===== config.mk =====
export PLATFORM = ihp-sg13g2
export DESIGN_NAME = dct2_1d_stream_flat
export DESIGN_NICKNAME = d
export VERILOG_FILES = /design/src/rtl/dct2_1d_stream_if.sv /design/src/rtl/dct2_1d_stream.sv /design/src/flat_wrapper.sv
export SDC_FILE = /design/constraint.sdc
export NUM_CORES = 1
export LEC_CHECK = 0
export BUFFER_PORTS_ARGS = -buffer_cell sg13g2_buf_1
export CAP_MARGIN = 5
export CORE_MARGIN = 24
export CORE_UTILIZATION = 30
export DETAILED_ROUTE_END_ITERATION = 10
export SETUP_SLACK_MARGIN = 0.3
export SYNTH_ARGS = -nofsm -noshare
export SYNTH_HDL_FRONTEND = slang
export SYNTH_SLANG_ARGS = --single-unit

===== constraint.sdc =====
create_clock -name clk -period 15.58 [get_ports clk]
set_clock_uncertainty 0.2 [all_clocks]
set_input_delay 0.779 -clock clk [delete_from_list [all_inputs] [get_ports clk]]
set_output_delay 0.779 -clock clk [all_outputs]
set_load 0.01 [all_outputs]

===== src/rtl/dct2_1d_stream_if.sv =====
// Sample-in / coefficient-out stream bundle for dct2_1d_stream.
// slave = engine side, master = producer/consumer side.
interface dct2_1d_stream_if #(
    parameter int IN_W  = 16,
    parameter int OUT_W = 16
);
    logic [1:0]              size;
    logic                    in_valid;
    logic                    in_ready;
    logic signed [IN_W-1:0]  in_data;
    logic                    out_valid;
    logic                    out_ready;
    logic signed [OUT_W-1:0] out_data;
    logic                    out_last;

    modport slave (
        input  size, in_valid, in_data, out_ready,
        output in_ready, out_valid, out_data, out_last
    );

    modport master (
        output size, in_valid, in_data, out_ready,
        input  in_ready, out_valid, out_data, out_last
    );
endinterface


===== src/rtl/dct2_1d_stream.sv =====
// Time-multiplexed 1-D VVC DCT-II (N=4/8/16/32), one MAC per cycle.
// Latency: N load cycles, then y[0] valid N+1 cycles after the last sample; N cycles per coefficient.
// Backpressure: out_ready low stalls only at coefficient boundaries (HOLD); in_ready only in LOAD.
module dct2_1d_stream #(
    parameter int IN_W  = 16,
    parameter int OUT_W = 16,
    parameter int SHIFT = 11
) (
    input  logic            clk,
    input  logic            rst_n,
    dct2_1d_stream_if.slave s
);
    localparam int ACC_W  = IN_W + 13;
    localparam int PROD_W = IN_W + 8;
    localparam int RND_W  = ACC_W + 1;

    localparam logic [1:0] ST_LOAD = 2'd0;
    localparam logic [1:0] ST_CALC = 2'd1;
    localparam logic [1:0] ST_HOLD = 2'd2;

    localparam logic signed [RND_W-1:0] RND_BIAS = RND_W'(1) << (SHIFT - 1);
    localparam logic signed [RND_W-1:0] SAT_MAX  = RND_W'((1 << (OUT_W - 1)) - 1);
    localparam logic signed [RND_W-1:0] SAT_MIN  = ~SAT_MAX;

    logic [1:0]              state_q, state_d;
    logic [4:0]              cnt_q, cnt_d;
    logic [4:0]              k_q, k_d;
    logic [1:0]              n_reg_q, n_reg_d;
    logic signed [ACC_W-1:0] acc_q, acc_d;
    logic [31:0][IN_W-1:0]   smp_q, smp_d;
    logic                    out_vld_q, out_vld_d;
    logic signed [OUT_W-1:0] out_dat_q, out_dat_d;
    logic                    out_last_q, out_last_d;

    logic                     in_acc;
    logic                     out_pop;
    logic                     out_free;
    logic                     out_wr;
    logic [1:0]               cur_sz;
    logic [4:0]               nm1;
    logic signed [7:0]        coef;
    logic signed [IN_W-1:0]   smp;
    logic signed [PROD_W-1:0] prod;
    logic signed [ACC_W-1:0]  fin_sum;
    logic signed [RND_W-1:0]  rnd;
    logic signed [RND_W-1:0]  shr;
    logic signed [OUT_W-1:0]  sat;

    // |T32| magnitudes indexed by angle j in units of pi/64; j=0 only occurs on the DC row.
    function automatic logic [6:0] cos_mag(input logic [5:0] j);
        case (j)
            6'd0:  cos_mag = 7'd64;
            6'd1:  cos_mag = 7'd90;
            6'd2:  cos_mag = 7'd90;
            6'd3:  cos_mag = 7'd90;
            6'd4:  cos_mag = 7'd89;
            6'd5:  cos_mag = 7'd88;
            6'd6:  cos_mag = 7'd87;
            6'd7:  cos_mag = 7'd85;
            6'd8:  cos_mag = 7'd83;
            6'd9:  cos_mag = 7'd82;
            6'd10: cos_mag = 7'd80;
            6'd11: cos_mag = 7'd78;
            6'd12: cos_mag = 7'd75;
            6'd13: cos_mag = 7'd73;
            6'd14: cos_mag = 7'd70;
            6'd15: cos_mag = 7'd67;
            6'd16: cos_mag = 7'd64;
            6'd17: cos_mag = 7'd61;
            6'd18: cos_mag = 7'd57;
            6'd19: cos_mag = 7'd54;
            6'd20: cos_mag = 7'd50;
            6'd21: cos_mag = 7'd46;
            6'd22: cos_mag = 7'd43;
            6'd23: cos_mag = 7'd38;
            6'd24: cos_mag = 7'd36;
            6'd25: cos_mag = 7'd31;
            6'd26: cos_mag = 7'd25;
            6'd27: cos_mag = 7'd22;
            6'd28: cos_mag = 7'd18;
            6'd29: cos_mag = 7'd13;
            6'd30: cos_mag = 7'd9;
            6'd31: cos_mag = 7'd4;
            default: cos_mag = 7'd0;
        endcase
    endfunction

    // T32[row][col] = cos(pi*row*(2col+1)/64), folded into the first quadrant for the table.
    function automatic logic signed [7:0] t32(input logic [4:0] row, input logic [4:0] col);
        logic [6:0] ang;
        logic [6:0] fold;
        logic [5:0] j;
        logic       neg;
        logic [6:0] mag;
        ang  = 7'(row) * 7'({col, 1'b1});
        fold = ang[6] ? (7'd0 - ang) : ang;
        neg  = (fold > 7'd32);
        j    = neg ? 6'(7'd64 - fold) : fold[5:0];
        mag  = cos_mag(j);
        t32  = neg ? -$signed({1'b0, mag}) : $signed({1'b0, mag});
    endfunction

    function automatic logic [4:0] last_idx(input logic [1:0] sz);
        last_idx = 5'((6'd4 << sz) - 6'd1);
    endfunction

    assign in_acc   = s.in_valid && s.in_ready;
    assign out_pop  = out_vld_q && s.out_ready;
    assign out_free = !out_vld_q || s.out_ready;
    assign nm1      = last_idx(n_reg_q);

    assign s.in_ready  = rst_n && (state_q == ST_LOAD);
    assign s.out_valid = out_vld_q;
    assign s.out_data  = out_dat_q;
    assign s.out_last  = out_last_q;

    // Row of T32 for coefficient k of an N-point transform is k*32/N.
    assign coef    = t32(5'(k_q << (2'd3 - n_reg_q)), cnt_q);
    assign smp     = $signed(smp_q[cnt_q]);
    assign prod    = PROD_W'(coef) * PROD_W'(smp);
    assign fin_sum = (state_q == ST_HOLD) ? acc_q : acc_q + ACC_W'(prod);
    assign rnd     = RND_W'(fin_sum) + RND_BIAS;
    assign shr     = rnd >>> SHIFT;

    always_comb begin
        sat = shr[OUT_W-1:0];
        if (shr > SAT_MAX) begin
            sat = SAT_MAX[OUT_W-1:0];
        end else if (shr < SAT_MIN) begin
            sat = SAT_MIN[OUT_W-1:0];
        end
    end

    always_comb begin
        state_d = state_q;
        cnt_d   = cnt_q;
        k_d     = k_q;
        n_reg_d = n_reg_q;
        acc_d   = acc_q;
        smp_d   = smp_q;
        out_wr  = 1'b0;
        cur_sz  = (cnt_q == 5'd0) ? s.size : n_reg_q;
        case (state_q)
            ST_LOAD: begin
                if (in_acc) begin
                    smp_d[cnt_q] = s.in_data;
                    if (cnt_q == 5'd0) begin
                        n_reg_d = s.size;
                    end
                    if (cnt_q == last_idx(cur_sz)) begin
                        cnt_d   = 5'd0;
                        k_d     = 5'd0;
                        acc_d   = '0;
                        state_d = ST_CALC;
                    end else begin
                        cnt_d = cnt_q + 5'd1;
                    end
                end
            end
            ST_CALC: begin
                if (cnt_q == nm1) begin
                    if (out_free) begin
                        out_wr = 1'b1;
                    end else begin
                        acc_d   = fin_sum;
                        state_d = ST_HOLD;
                    end
                end else begin
                    acc_d = fin_sum;
                    cnt_d = cnt_q + 5'd1;
                end
            end
            ST_HOLD: begin
                if (out_pop) begin
                    out_wr = 1'b1;
                end
            end
            default: state_d = ST_LOAD;
        endcase
        if (out_wr) begin
            cnt_d = 5'd0;
            acc_d = '0;
            if (k_q == nm1) begin
                k_d     = 5'd0;
                state_d = ST_LOAD;
            end else begin
                k_d     = k_q + 5'd1;
                state_d = ST_CALC;
            end
        end
    end

    // Writing takes priority over popping so a same-cycle refill keeps out_valid high.
    always_comb begin
        out_vld_d  = out_vld_q;
        out_dat_d  = out_dat_q;
        out_last_d = out_last_q;
        if (out_wr) begin
            out_vld_d  = 1'b1;
            out_dat_d  = sat;
            out_last_d = (k_q == nm1);
        end else if (out_pop) begin
            out_vld_d = 1'b0;
        end
    end

    always_ff @(posedge clk or negedge rst_n) begin
        if (!rst_n) begin
            state_q    <= ST_LOAD;
            cnt_q      <= '0;
            k_q        <= '0;
            n_reg_q    <= '0;
            acc_q      <= '0;
            smp_q      <= '0;
            out_vld_q  <= 1'b0;
            out_dat_q  <= '0;
            out_last_q <= 1'b0;
        end else begin
            state_q    <= state_d;
            cnt_q      <= cnt_d;
            k_q        <= k_d;
            n_reg_q    <= n_reg_d;
            acc_q      <= acc_d;
            smp_q      <= smp_d;
            out_vld_q  <= out_vld_d;
            out_dat_q  <= out_dat_d;
            out_last_q <= out_last_d;
        end
    end
endmodule


===== src/flat_wrapper.sv =====
// flat-port wrapper written by rule: the top's interface ports become plain ports
module dct2_1d_stream_flat 
#(
    parameter int IN_W  = 16,
    parameter int OUT_W = 16,
    parameter int SHIFT = 11
)
  (clk, rst_n, s_size, s_in_valid, s_in_data, s_out_ready, s_in_ready, s_out_valid, s_out_data, s_out_last);
  dct2_1d_stream_if #(.IN_W(IN_W), .OUT_W(OUT_W)) s_i ();
  input  logic clk;
  input  logic rst_n;
  input wire logic [$bits(s_i.size)-1:0] s_size;
  input wire logic [$bits(s_i.in_valid)-1:0] s_in_valid;
  input wire logic [$bits(s_i.in_data)-1:0] s_in_data;
  input wire logic [$bits(s_i.out_ready)-1:0] s_out_ready;
  output wire logic [$bits(s_i.in_ready)-1:0] s_in_ready;
  output wire logic [$bits(s_i.out_valid)-1:0] s_out_valid;
  output wire logic [$bits(s_i.out_data)-1:0] s_out_data;
  output wire logic [$bits(s_i.out_last)-1:0] s_out_last;
  assign s_i.size = s_size;
  assign s_i.in_valid = s_in_valid;
  assign s_i.in_data = s_in_data;
  assign s_i.out_ready = s_out_ready;
  assign s_in_ready = s_i.in_ready;
  assign s_out_valid = s_i.out_valid;
  assign s_out_data = s_i.out_data;
  assign s_out_last = s_i.out_last;
  dct2_1d_stream #(.IN_W(IN_W), .OUT_W(OUT_W), .SHIFT(SHIFT)) u_core (.clk(clk), .rst_n(rst_n), .s(s_i));
endmodule

==> impl_metrics.yaml, run 1 <==
floorplan:
  core_area_sq_um: 244000
  rows: 130
  n_tap_cell: 0
  start_util: 0.303
  die_h_microns: 544
  die_w_microns: 544
  ios: 41
  fp.dieArea_sq_um: 296000
worst_setup_path:
  ff2ff_setup_slack_ns: 5.45
  endpoint_kind: "register"
  path_max_fanout: 8
  critPathMaxStageDelay_ns: 0.42
  critical_path_class: "register to register"
  rr_startpoint: "u_core.n_reg_q[0]"
  cp.required_ns: 15.60
  crit_path_top_delay_cell: "a221oi_1"
  startpoint_type: "register"
  r2r-end: "u_core.s.out_data[11]"
  r2r_cells: 43
  critPathArrivalTime_ns: 10.16
global_route:
  antenna_found_initial: 0
  grt_max_degree: 17
  grt.overflow.total: 0
  track_usage: 0.0670
  grt_pass1_wl_microns: 240000
  grt_pass1_vias: 33000
clocking:
  postCtsSetupBuffers: 0
  cts.clk_slew.worst_paths_ns: 0.03
  cts_tree: "built"
  cts_root_buf: "buf_16"
  cts_buffers: 89
  clkLatencyLatePin_ns: 0.36
  h-tree-depth: 4
  clockBufferDepth: 3
  cts.sinks: 573
  post_cts_resized: 0
  holdBufCountCts: 0
sta:
  period_minus_slack_ns: 10.13
  relSlewSlack: 0.493
  finalMaxSlewViolations: 0
  fanout_violations: 1
  worst_pin_slew_ns: 1.27
  rsz0062_at_grt: "false"
  max_freq_ghz: 0.0987
  setup_viol: 0
  finalHoldViolCount: 0
  period_share: 0.650
  timing.setup.tns_ns: 0
route:
  metal3_length_microns: 72500
  via_per_inst: 7.48
  via_count: 32600
  drt_iter0_markers: 2316
  first_pass_iters: 5
  routedWlPerCell_microns: 36.1
  drc: 0
  ant_nets: 0
  metal2Wirelength_microns: 77700
  wirelength_microns: 157000
  wl_metal4_microns: 6570
finish:
  areaGrowthSynthToFinish_pct: 3.46
  instances_no_fill: 4361
  final_common_cell: "dfrbpq_1"
  fin_nets: 4376
  nFillCells: 15600
  drive_gt1_frac: 0.0332
  final-seq-area_sq_um: 28100
  final_util: 0.313
  multi_input_area_sq_um: 39700
  diodes: 0
  final_cell_mix: "dfrbpq_1 (573), mux2_1 (557), buf_1 (502), nand2_1 (277), nor2_1 (275)"
outcome:
  violations: "fanout limit"
  status: "complete, but fails checks"
yosys:
  ys_ff_latch: 573
  yosysWarnings: 1
  ys_seq_area_frac: 0.380
  synth_area_sq_um: 73800
  synth_nets: 4385
  ys_types: 41
  syn_inst: 4363
  ys.flop_type: "dfrbpq_1"
  syn_avg_cell_area_sq_um: 16.9
placement:
  placedCellCount: 4263
  port_buffers: 40
  hpwl_microns: 124000
  gp_congestion: 0.499
flow_run:
  cap_violations: 0
min_path:
  hold_start: "u_core.acc_q[10]"
  hold_class: "register to register"
  min_to: "u_core.acc_q[10]"
  min_path_cells: 2
==> layout make-up <==
type | count | share of cell area
clock buffers | 98 | 0.0579
multi-input cells | 3095 | 0.520
flip-flops and latches | 573 | 0.368
inverters | 93 | 0.00665
repair buffers | 502 | 0.0477
==> worst max-delay path by stage <==
stage	from	to	slack, ns	cells after the start
final	u_core.n_reg_q[0]	u_core.s.out_data[11]	5.45	43
after global routing	u_core.n_reg_q[0]	u_core.s.out_data[11]	4.57	43
after CTS	u_core.n_reg_q[0]	u_core.s.out_data[11]	5.56	43
after detailed placement	u_core.n_reg_q[0]	u_core.s.out_data[11]	5.65	43
after global placement	u_core.n_reg_q[0]	u_core.s.out_data[11]	5.77	45
after floorplan	u_core.n_reg_q[1]	u_core.s.out_data[11]	8.74	58
==> synthesized netlist by cell type, types with 81 or more instances <==
| library cell | number | area (sq um) |
|---|---|---|
| and2_1 | 109 | 989 |
| a221oi_1 | 81 | 1180 |
| o21ai_1 | 266 | 2410 |
| xnor2_1 | 231 | 3350 |
| dfrbpq_1 | 573 | 28100 |
| a21o_1 | 116 | 1470 |
| nor2_1 | 275 | 2000 |
| nor3_1 | 88 | 798 |
| mux2_1 | 557 | 10100 |
| buf_2 | 91 | 826 |
| a21oi_1 | 219 | 1990 |
| nand3_1 | 110 | 998 |
| inv_1 | 92 | 501 |
| buf_1 | 429 | 3110 |
| a22oi_1 | 148 | 1610 |
| mux4_1 | 130 | 4950 |
| nand2_1 | 277 | 2010 |
==> state kept, by name, indices dropped and copies added, names as in the netlist <==
name	cells
u_core.acc_q	29
u_core.cnt_q	5
u_core.k_q	5
u_core.n_reg_q	2
u_core.s.out_data	16
u_core.s.out_last	1
u_core.s.out_valid	1
u_core.smp_q	512
u_core.state_q	2
==> per-stage QoR <==
step / cell area [sq um] / setup WS [ns] / hold slack (ns)
after floorplan: 73800 / 8.74 / 0.0624
after global placement: 71900 / 5.77 / 0.0782
after detailed placement: 71900 / 5.65 / 0.0918
after CTS: 76400 / 5.56 / 0.0994
after global routing: 76400 / 4.57 / 0.121
final: 76400 / 5.45 / 0.101
==> metal layers <==
layer | vias up | global-route usage | share of wire
Metal5 | - | 0.000910 | 0.0039
Metal4 | 27 | 0.00197 | 0.042
Metal3 | 957 | 0.112 | 0.46
Metal2 | 15700 | 0.157 | 0.49
Metal1 | 15900 | - | -
==> kinds of logic after synthesis <==
group           count (synthesis)  share of synthesized area
mux                           688                      0.204
xor+xnor                      305                     0.0600
simple gates                 1257                      0.154
flops                         573                      0.380
compound gates                845                      0.120
buf+inv                       695                     0.0816
==> worst max-delay path, delay by kind of cell (launching register included) <==
family	cells	cell delay, ns
AOI/OAI and AO/OA	18	4.19
xor gates and xnor gates	9	2.14
buffers and inverters	7	1.60
and+or+nand+nor	8	1.29
muxes	1	0.33
DFF	1	0.24
Power of run 1 is left out: the tool's default activity adds up to more than one toggle a clock period on the data nets, which glitch-free logic cannot reach.
==> run 2, diff against run 1 <==
==> constraint.sdc (replaced) <==
create_clock -name clk -period 10.3 [get_ports clk]
set_clock_uncertainty 0.2 [all_clocks]
set_input_delay 0.515 -clock clk [delete_from_list [all_inputs] [get_ports clk]]
set_output_delay 0.515 -clock clk [all_outputs]
set_load 0.01 [all_outputs]
==> run 2 against run 1 <==
Against the previous run:
- worst hold slack worse by 0.020 ns
- sequential share of layout area is 0.15 points lower
- largest cell class unchanged
- global-route usage about the same
- setup slack worse by 4.5 ns
- the flow still finishes with violations (fanout limit)
==> impl_metrics.yaml, run 2 (synthesis results as in run 1) <==
outcome:
  status: "complete, but fails checks"
  violations: "fanout limit"
worst_setup_path:
  path_max_fanout: 8
  startpoint_type: "register"
  cp.required_ns: 10.32
  critical_path_class: "register to register"
  rr_startpoint: "u_core.n_reg_q[1]"
  ff2ff_setup_slack_ns: 0.95
  critPathBufInv: 10
  worstSetupStartpoint: "u_core.n_reg_q[1]"
  critPathTopFamily: "simple AND/OR/NAND/NOR gates"
  crit_path_top_delay_cell: "mux2_1"
  path_common_cell: "buf_1"
  critPathArrivalTime_ns: 9.37
  critPathMaxStageDelay_ns: 0.31
  endpoint_kind: "register"
floorplan:
  die_w_microns: 544
  ios: 41
  n_tap_cell: 0
  start_util: 0.303
  die_h_microns: 544
  core_area_sq_um: 244000
  fp.dieArea_sq_um: 296000
  rows: 130
finish:
  final_cell_mix: "dfrbpq_1 (573), mux2_1 (557), buf_1 (526), nand2_1 (277), nor2_1 (273)"
  largest-register: "u_core.smp_q"
  fin_nets: 4412
  instances_no_fill: 4398
  drive_gt1_frac: 0.0362
  areaGrowthSynthToFinish_pct: 3.88
  diodes: 0
  final_common_cell: "dfrbpq_1"
  largest_reg_flops: 512
global_route:
  grt_max_degree: 17
  grt_pass1_wl_microns: 240000
  grt.overflow.total: 0
  antenna_found_initial: 0
  grt_pass1_vias: 33000
  track_usage: 0.0669
clocking:
  holdBufCountCts: 0
  cts_buffers: 89
  clkLatencyLatePin_ns: 0.33
  h-tree-depth: 4
  cts.clk_slew.worst_paths_ns: 0.03
  cts_root_buf: "buf_16"
  cts.sinks: 573
  clockBufferDepth: 3
  cts_tree: "built"
route:
  metal2Wirelength_microns: 78600
  drt_iter0_markers: 2174
  wirelength_microns: 158000
  ant_nets: 0
  via_per_inst: 7.44
  first_pass_iters: 5
  metal3_length_microns: 71700
  via_count: 32700
  wl_metal4_microns: 7270
  routedWlPerCell_microns: 35.9
  drc: 0
sta:
  period_share: 0.908
  fanout_violations: 1
  worst_pin_slew_ns: 1.19
  relSlewSlack: 0.526
  setup_viol: 0
  holdWs_ns: 0.0814
  max_freq_ghz: 0.107
  period_minus_slack_ns: 9.35
  finalMaxSlewViolations: 0
  rsz0062_at_grt: "false"
  timing.setup.tns_ns: 0
  finalWorstSetupSlack_ns: 0.949
  finalHoldViolCount: 0
placement:
  placedCellCount: 4265
  post-place-ws_ns: 0.361
  gp_congestion: 0.503
  port_buffers: 40
  hpwl_microns: 124000
min_path:
  hold_start: "u_core.acc_q[5]"
  hold_class: "register to register"
flow_run:
  cap_violations: 0
[run 2: layout make-up]
type | instances | area, sq um
Timing Repair Buffer | 538 | 3960
Fill cell | 15600 | 167000
Clock inverter | 2 | 12.7
Sequential cell | 573 | 28100
Clock buffer | 97 | 4400
Inverter | 93 | 508
Multi-Input combinational cell | 3095 | 39700
[run 2: metrics by stage]
stage / utilization / instance area, sq um
6_report: 0.315 / 76700
5_1_grt: 0.315 / 76700
4_1_cts: 0.314 / 76400
3_5_place_dp: 0.295 / 72000
3_3_place_gp: 0.295 / 72000
2_1_floorplan: - / 73800
[run 2: per-layer routing]
layer	up-vias	global-route usage	part of all wire
Metal5	-	0	0.0013
Metal4	25	0.00331	0.046
Metal3	984	0.111	0.45
Metal2	15700	0.158	0.50
Metal1	16000	-	-
[run 2: worst paths after layout]
kind / depth (start not counted) / to
min in group asynchronous: 1 / u_core.smp_q[345]
max in group asynchronous: 8 / u_core.smp_q[96]
setup reg to reg: 46 / u_core.s.out_data[6]
hold reg to reg: 2 / u_core.acc_q[5]
hold / removal: 2 / u_core.acc_q[5]
setup / recovery: 46 / u_core.s.out_data[6]
[run 2: worst reg2reg max path, delay by kind of cell (launching register included)]
kind	cells	stage delay (ns)
buffers and inverters	10	1.71
muxes	3	0.71
AOI/OAI and AO/OA	14	2.64
xor gates and xnor gates	4	0.76
and+or+nand+nor	15	2.99
DFF	1	0.21
[run 2: what timing repair did]
item                                    CTS  global route
gates resized for setup                   0             2
setup buffers                             0            34
endpoints found under the setup margin    0            17
Power of run 2 is left out for the same reason.
==> run 3, diff against run 2 <==
--- a/config.mk
+++ b/config.mk
@@ -5,6 +5,7 @@
 export SDC_FILE = /design/constraint.sdc
 export NUM_CORES = 1
 export LEC_CHECK = 0
+export ABC_AREA = 1
 export BUFFER_PORTS_ARGS = -buffer_cell sg13g2_buf_1
 export CAP_MARGIN = 5
 export CORE_MARGIN = 24
==> constraint.sdc (replaced) <==
create_clock -name clk -period 9.9 [get_ports clk]
set_clock_uncertainty 0.2 [all_clocks]
set_input_delay 0.495 -clock clk [delete_from_list [all_inputs] [get_ports clk]]
set_output_delay 0.495 -clock clk [all_outputs]
set_load 0.01 [all_outputs]
==> run 3 against run 2 <==
Against the previous run:
- the flow still finishes with violations (fanout limit)
- area after synthesis down 17%
- cell count unchanged
- sequential cell count unchanged
- fmax up 14%
- wire length down 14%
- utilization up 1.2 points
- sequential share of layout area up 6.1 points
- critical path type unchanged
- critical endpoint is now u_core.s.out_data[3]
==> impl_metrics.yaml, run 3 <==
global_route:
  antenna_found_initial: 0
  grt.overflow.total: 0
  grt_max_degree: 17
  grt_pass1_wl_microns: 204000
  track_usage: 0.0683
  grt_pass1_vias: 29500
worst_setup_path:
  startpoint_type: "register"
  path_max_fanout: 8
  crit_path_top_delay_cell: "dfrbpq_1"
  path_common_cell: "nand2_2"
  critical_path_class: "register to register"
  r2r_cells: 74
  cp.required_ns: 9.92
  critPathMaxStageDelay_ns: 0.38
  r2r-end: "u_core.s.out_data[3]"
  critPathArrivalTime_ns: 8.19
  endpoint_kind: "register"
  ff2ff_setup_slack_ns: 1.73
  rr_startpoint: "u_core.n_reg_q[0]"
floorplan:
  rows: 118
  n_tap_cell: 0
  die_w_microns: 499
  start_util: 0.303
  ios: 41
  fp.dieArea_sq_um: 249000
  core_area_sq_um: 201000
  die_h_microns: 499
sta:
  max_freq_ghz: 0.122
  rsz0062_at_grt: "false"
  relSlewSlack: 0.535
  worst_pin_slew_ns: 1.17
  finalMaxSlewViolations: 0
  period_share: 0.825
  fanout_violations: 1
  timing.setup.tns_ns: 0
  setup_viol: 0
  finalHoldViolCount: 0
  period_minus_slack_ns: 8.17
placement:
  gp_congestion: 0.492
  port_buffers: 40
  hpwl_microns: 105000
outcome:
  violations: "fanout limit"
  status: "complete, but fails checks"
route:
  routedWlPerCell_microns: 30.7
  ant_nets: 0
  via_per_inst: 6.73
  first_pass_iters: 5
  via_count: 29600
  drt_iter0_markers: 1904
  wirelength_microns: 135000
  drc: 0
clocking:
  postCtsSetupBuffers: 0
  holdBufCountCts: 0
  cts_root_buf: "buf_16"
  clkLatencyLatePin_ns: 0.35
  cts.clk_slew.worst_paths_ns: 0.02
  post_cts_resized: 0
  h-tree-depth: 4
  clockBufferDepth: 3
  cts.sinks: 573
  cts_buffers: 89
  cts_tree: "built"
yosys:
  yosysWarnings: 1
  ys_types: 37
  synth_most_common_cell: "nand2_1"
  synth_nets: 4175
  ys_ff_latch: 573
  syn_inst: 4153
  yosys-top-cells-area: "dfrbpq_1 (46%), nand2_1 (11%), o21ai_1 (8.8%)"
  ys_seq_area_frac: 0.461
  synth_top_cell_by_area: "dfrbpq_1"
  synth_commonest_cells: "nand2_1 (896), o21ai_1 (593), dfrbpq_1 (573), buf_1 (299), a22oi_1 (277)"
  synth_area_sq_um: 61000
  synth_top_area_frac: 0.461
  syn_avg_cell_area_sq_um: 14.7
  ys.flop_type: "dfrbpq_1"
min_path:
  hold_start: "u_core.smp_q[257]"
  min_to: "u_core.smp_q[257]"
  hold_class: "register to register"
  min_path_cells: 2
finish:
  final_common_cell: "nand2_1"
  final-seq-area_sq_um: 28100
  drive_gt1_frac: 0.0739
  largest_reg_flops: 512
  multi_input_area_sq_um: 28600
  nFillCells: 13100
  areaGrowthSynthToFinish_pct: 7.91
  fin_nets: 4413
  largest-register: "u_core.smp_q"
  final_util: 0.327
  diodes: 0
  final_cell_mix: "nand2_1 (896), o21ai_1 (593), dfrbpq_1 (573), buf_1 (489), a22oi_1 (277)"
flow_run:
  cap_violations: 0
## run 3: cell count changes after synthesis, moves of 68 or more
| cell | before | now |
|---|---|---|
| buf_1 | 429 | 299 |
| xnor2_1 | 231 | 146 |
| mux2_1 | 557 | 0 |
| nand2_2 | 4 | 124 |
| nor3_1 | 88 | 20 |
| o21ai_1 | 266 | 593 |
| a221oi_1 | 81 | 1 |
| nor2_1 | 275 | 170 |
| a22oi_1 | 148 | 277 |
| nand2_1 | 277 | 896 |
| buf_2 | 91 | 5 |
| mux4_1 | 130 | 0 |
## run 3: worst max-delay path by stage
stage                            startpoint  depth (start not counted)                    to  slack, ns
after floorplan           u_core.n_reg_q[0]                         75  u_core.s.out_data[6]       3.57
after global placement    u_core.n_reg_q[0]                         72  u_core.s.out_data[3]       2.01
after detailed placement  u_core.n_reg_q[0]                         71  u_core.s.out_data[3]       1.82
after CTS                 u_core.n_reg_q[0]                         71  u_core.s.out_data[3]       1.83
after global routing      u_core.n_reg_q[0]                         71  u_core.s.out_data[3]       0.95
final                     u_core.n_reg_q[0]                         74  u_core.s.out_data[3]       1.73
## run 3: logic make-up (layout without fill, tap and decap cells)
| group | count (synthesis) | after routing | synth area share |
|---|---|---|---|
| XOR/XNOR | 278 | 278 | 0.0662 |
| buffers and inverters | 524 | 769 | 0.0705 |
| flip-flops | 573 | 573 | 0.461 |
| AO/OA/AOI/OAI | 1150 | 1150 | 0.185 |
| AND/OR/NAND/NOR | 1628 | 1628 | 0.218 |
## run 3: layout make-up
class	instances	area share
Inverter	181	0.0173
Clock buffer	98	0.0672
Multi-Input combinational cell	3056	0.435
Timing Repair Buffer	490	0.0541
Sequential cell	573	0.427
## run 3: through the flow
step / setup slack, ns / cell area [sq um] / hold slack, ns / cells
4_1_cts: 1.83 / 65800 / 0.0891 / 4398
2_1_floorplan: 3.57 / 61000 / 0.0682 / 4153
3_3_place_gp: 2.01 / 61400 / 0.0773 / 4300
6_report: 1.73 / 65800 / 0.0856 / 4398
3_5_place_dp: 1.82 / 61400 / 0.0811 / 4300
5_1_grt: 0.946 / 65800 / 0.0951 / 4398
## run 3: worst max-delay path, delay by kind of cell (launching register included)
kind | cells | cell delay [ns]
simple gates | 45 | 3.75
buf+inv | 12 | 1.50
xor+xnor | 11 | 1.63
compound gates | 6 | 0.64
flops | 1 | 0.38
## run 3: layer usage
metal   routed length (microns)  global-route usage  part of all wire
Metal5                        7                   0          0.000052
Metal4                     5250             0.00141             0.039
Metal3                    63100               0.117              0.47
Metal2                    66600               0.159              0.49
Power of run 3 is left out for the same reason.
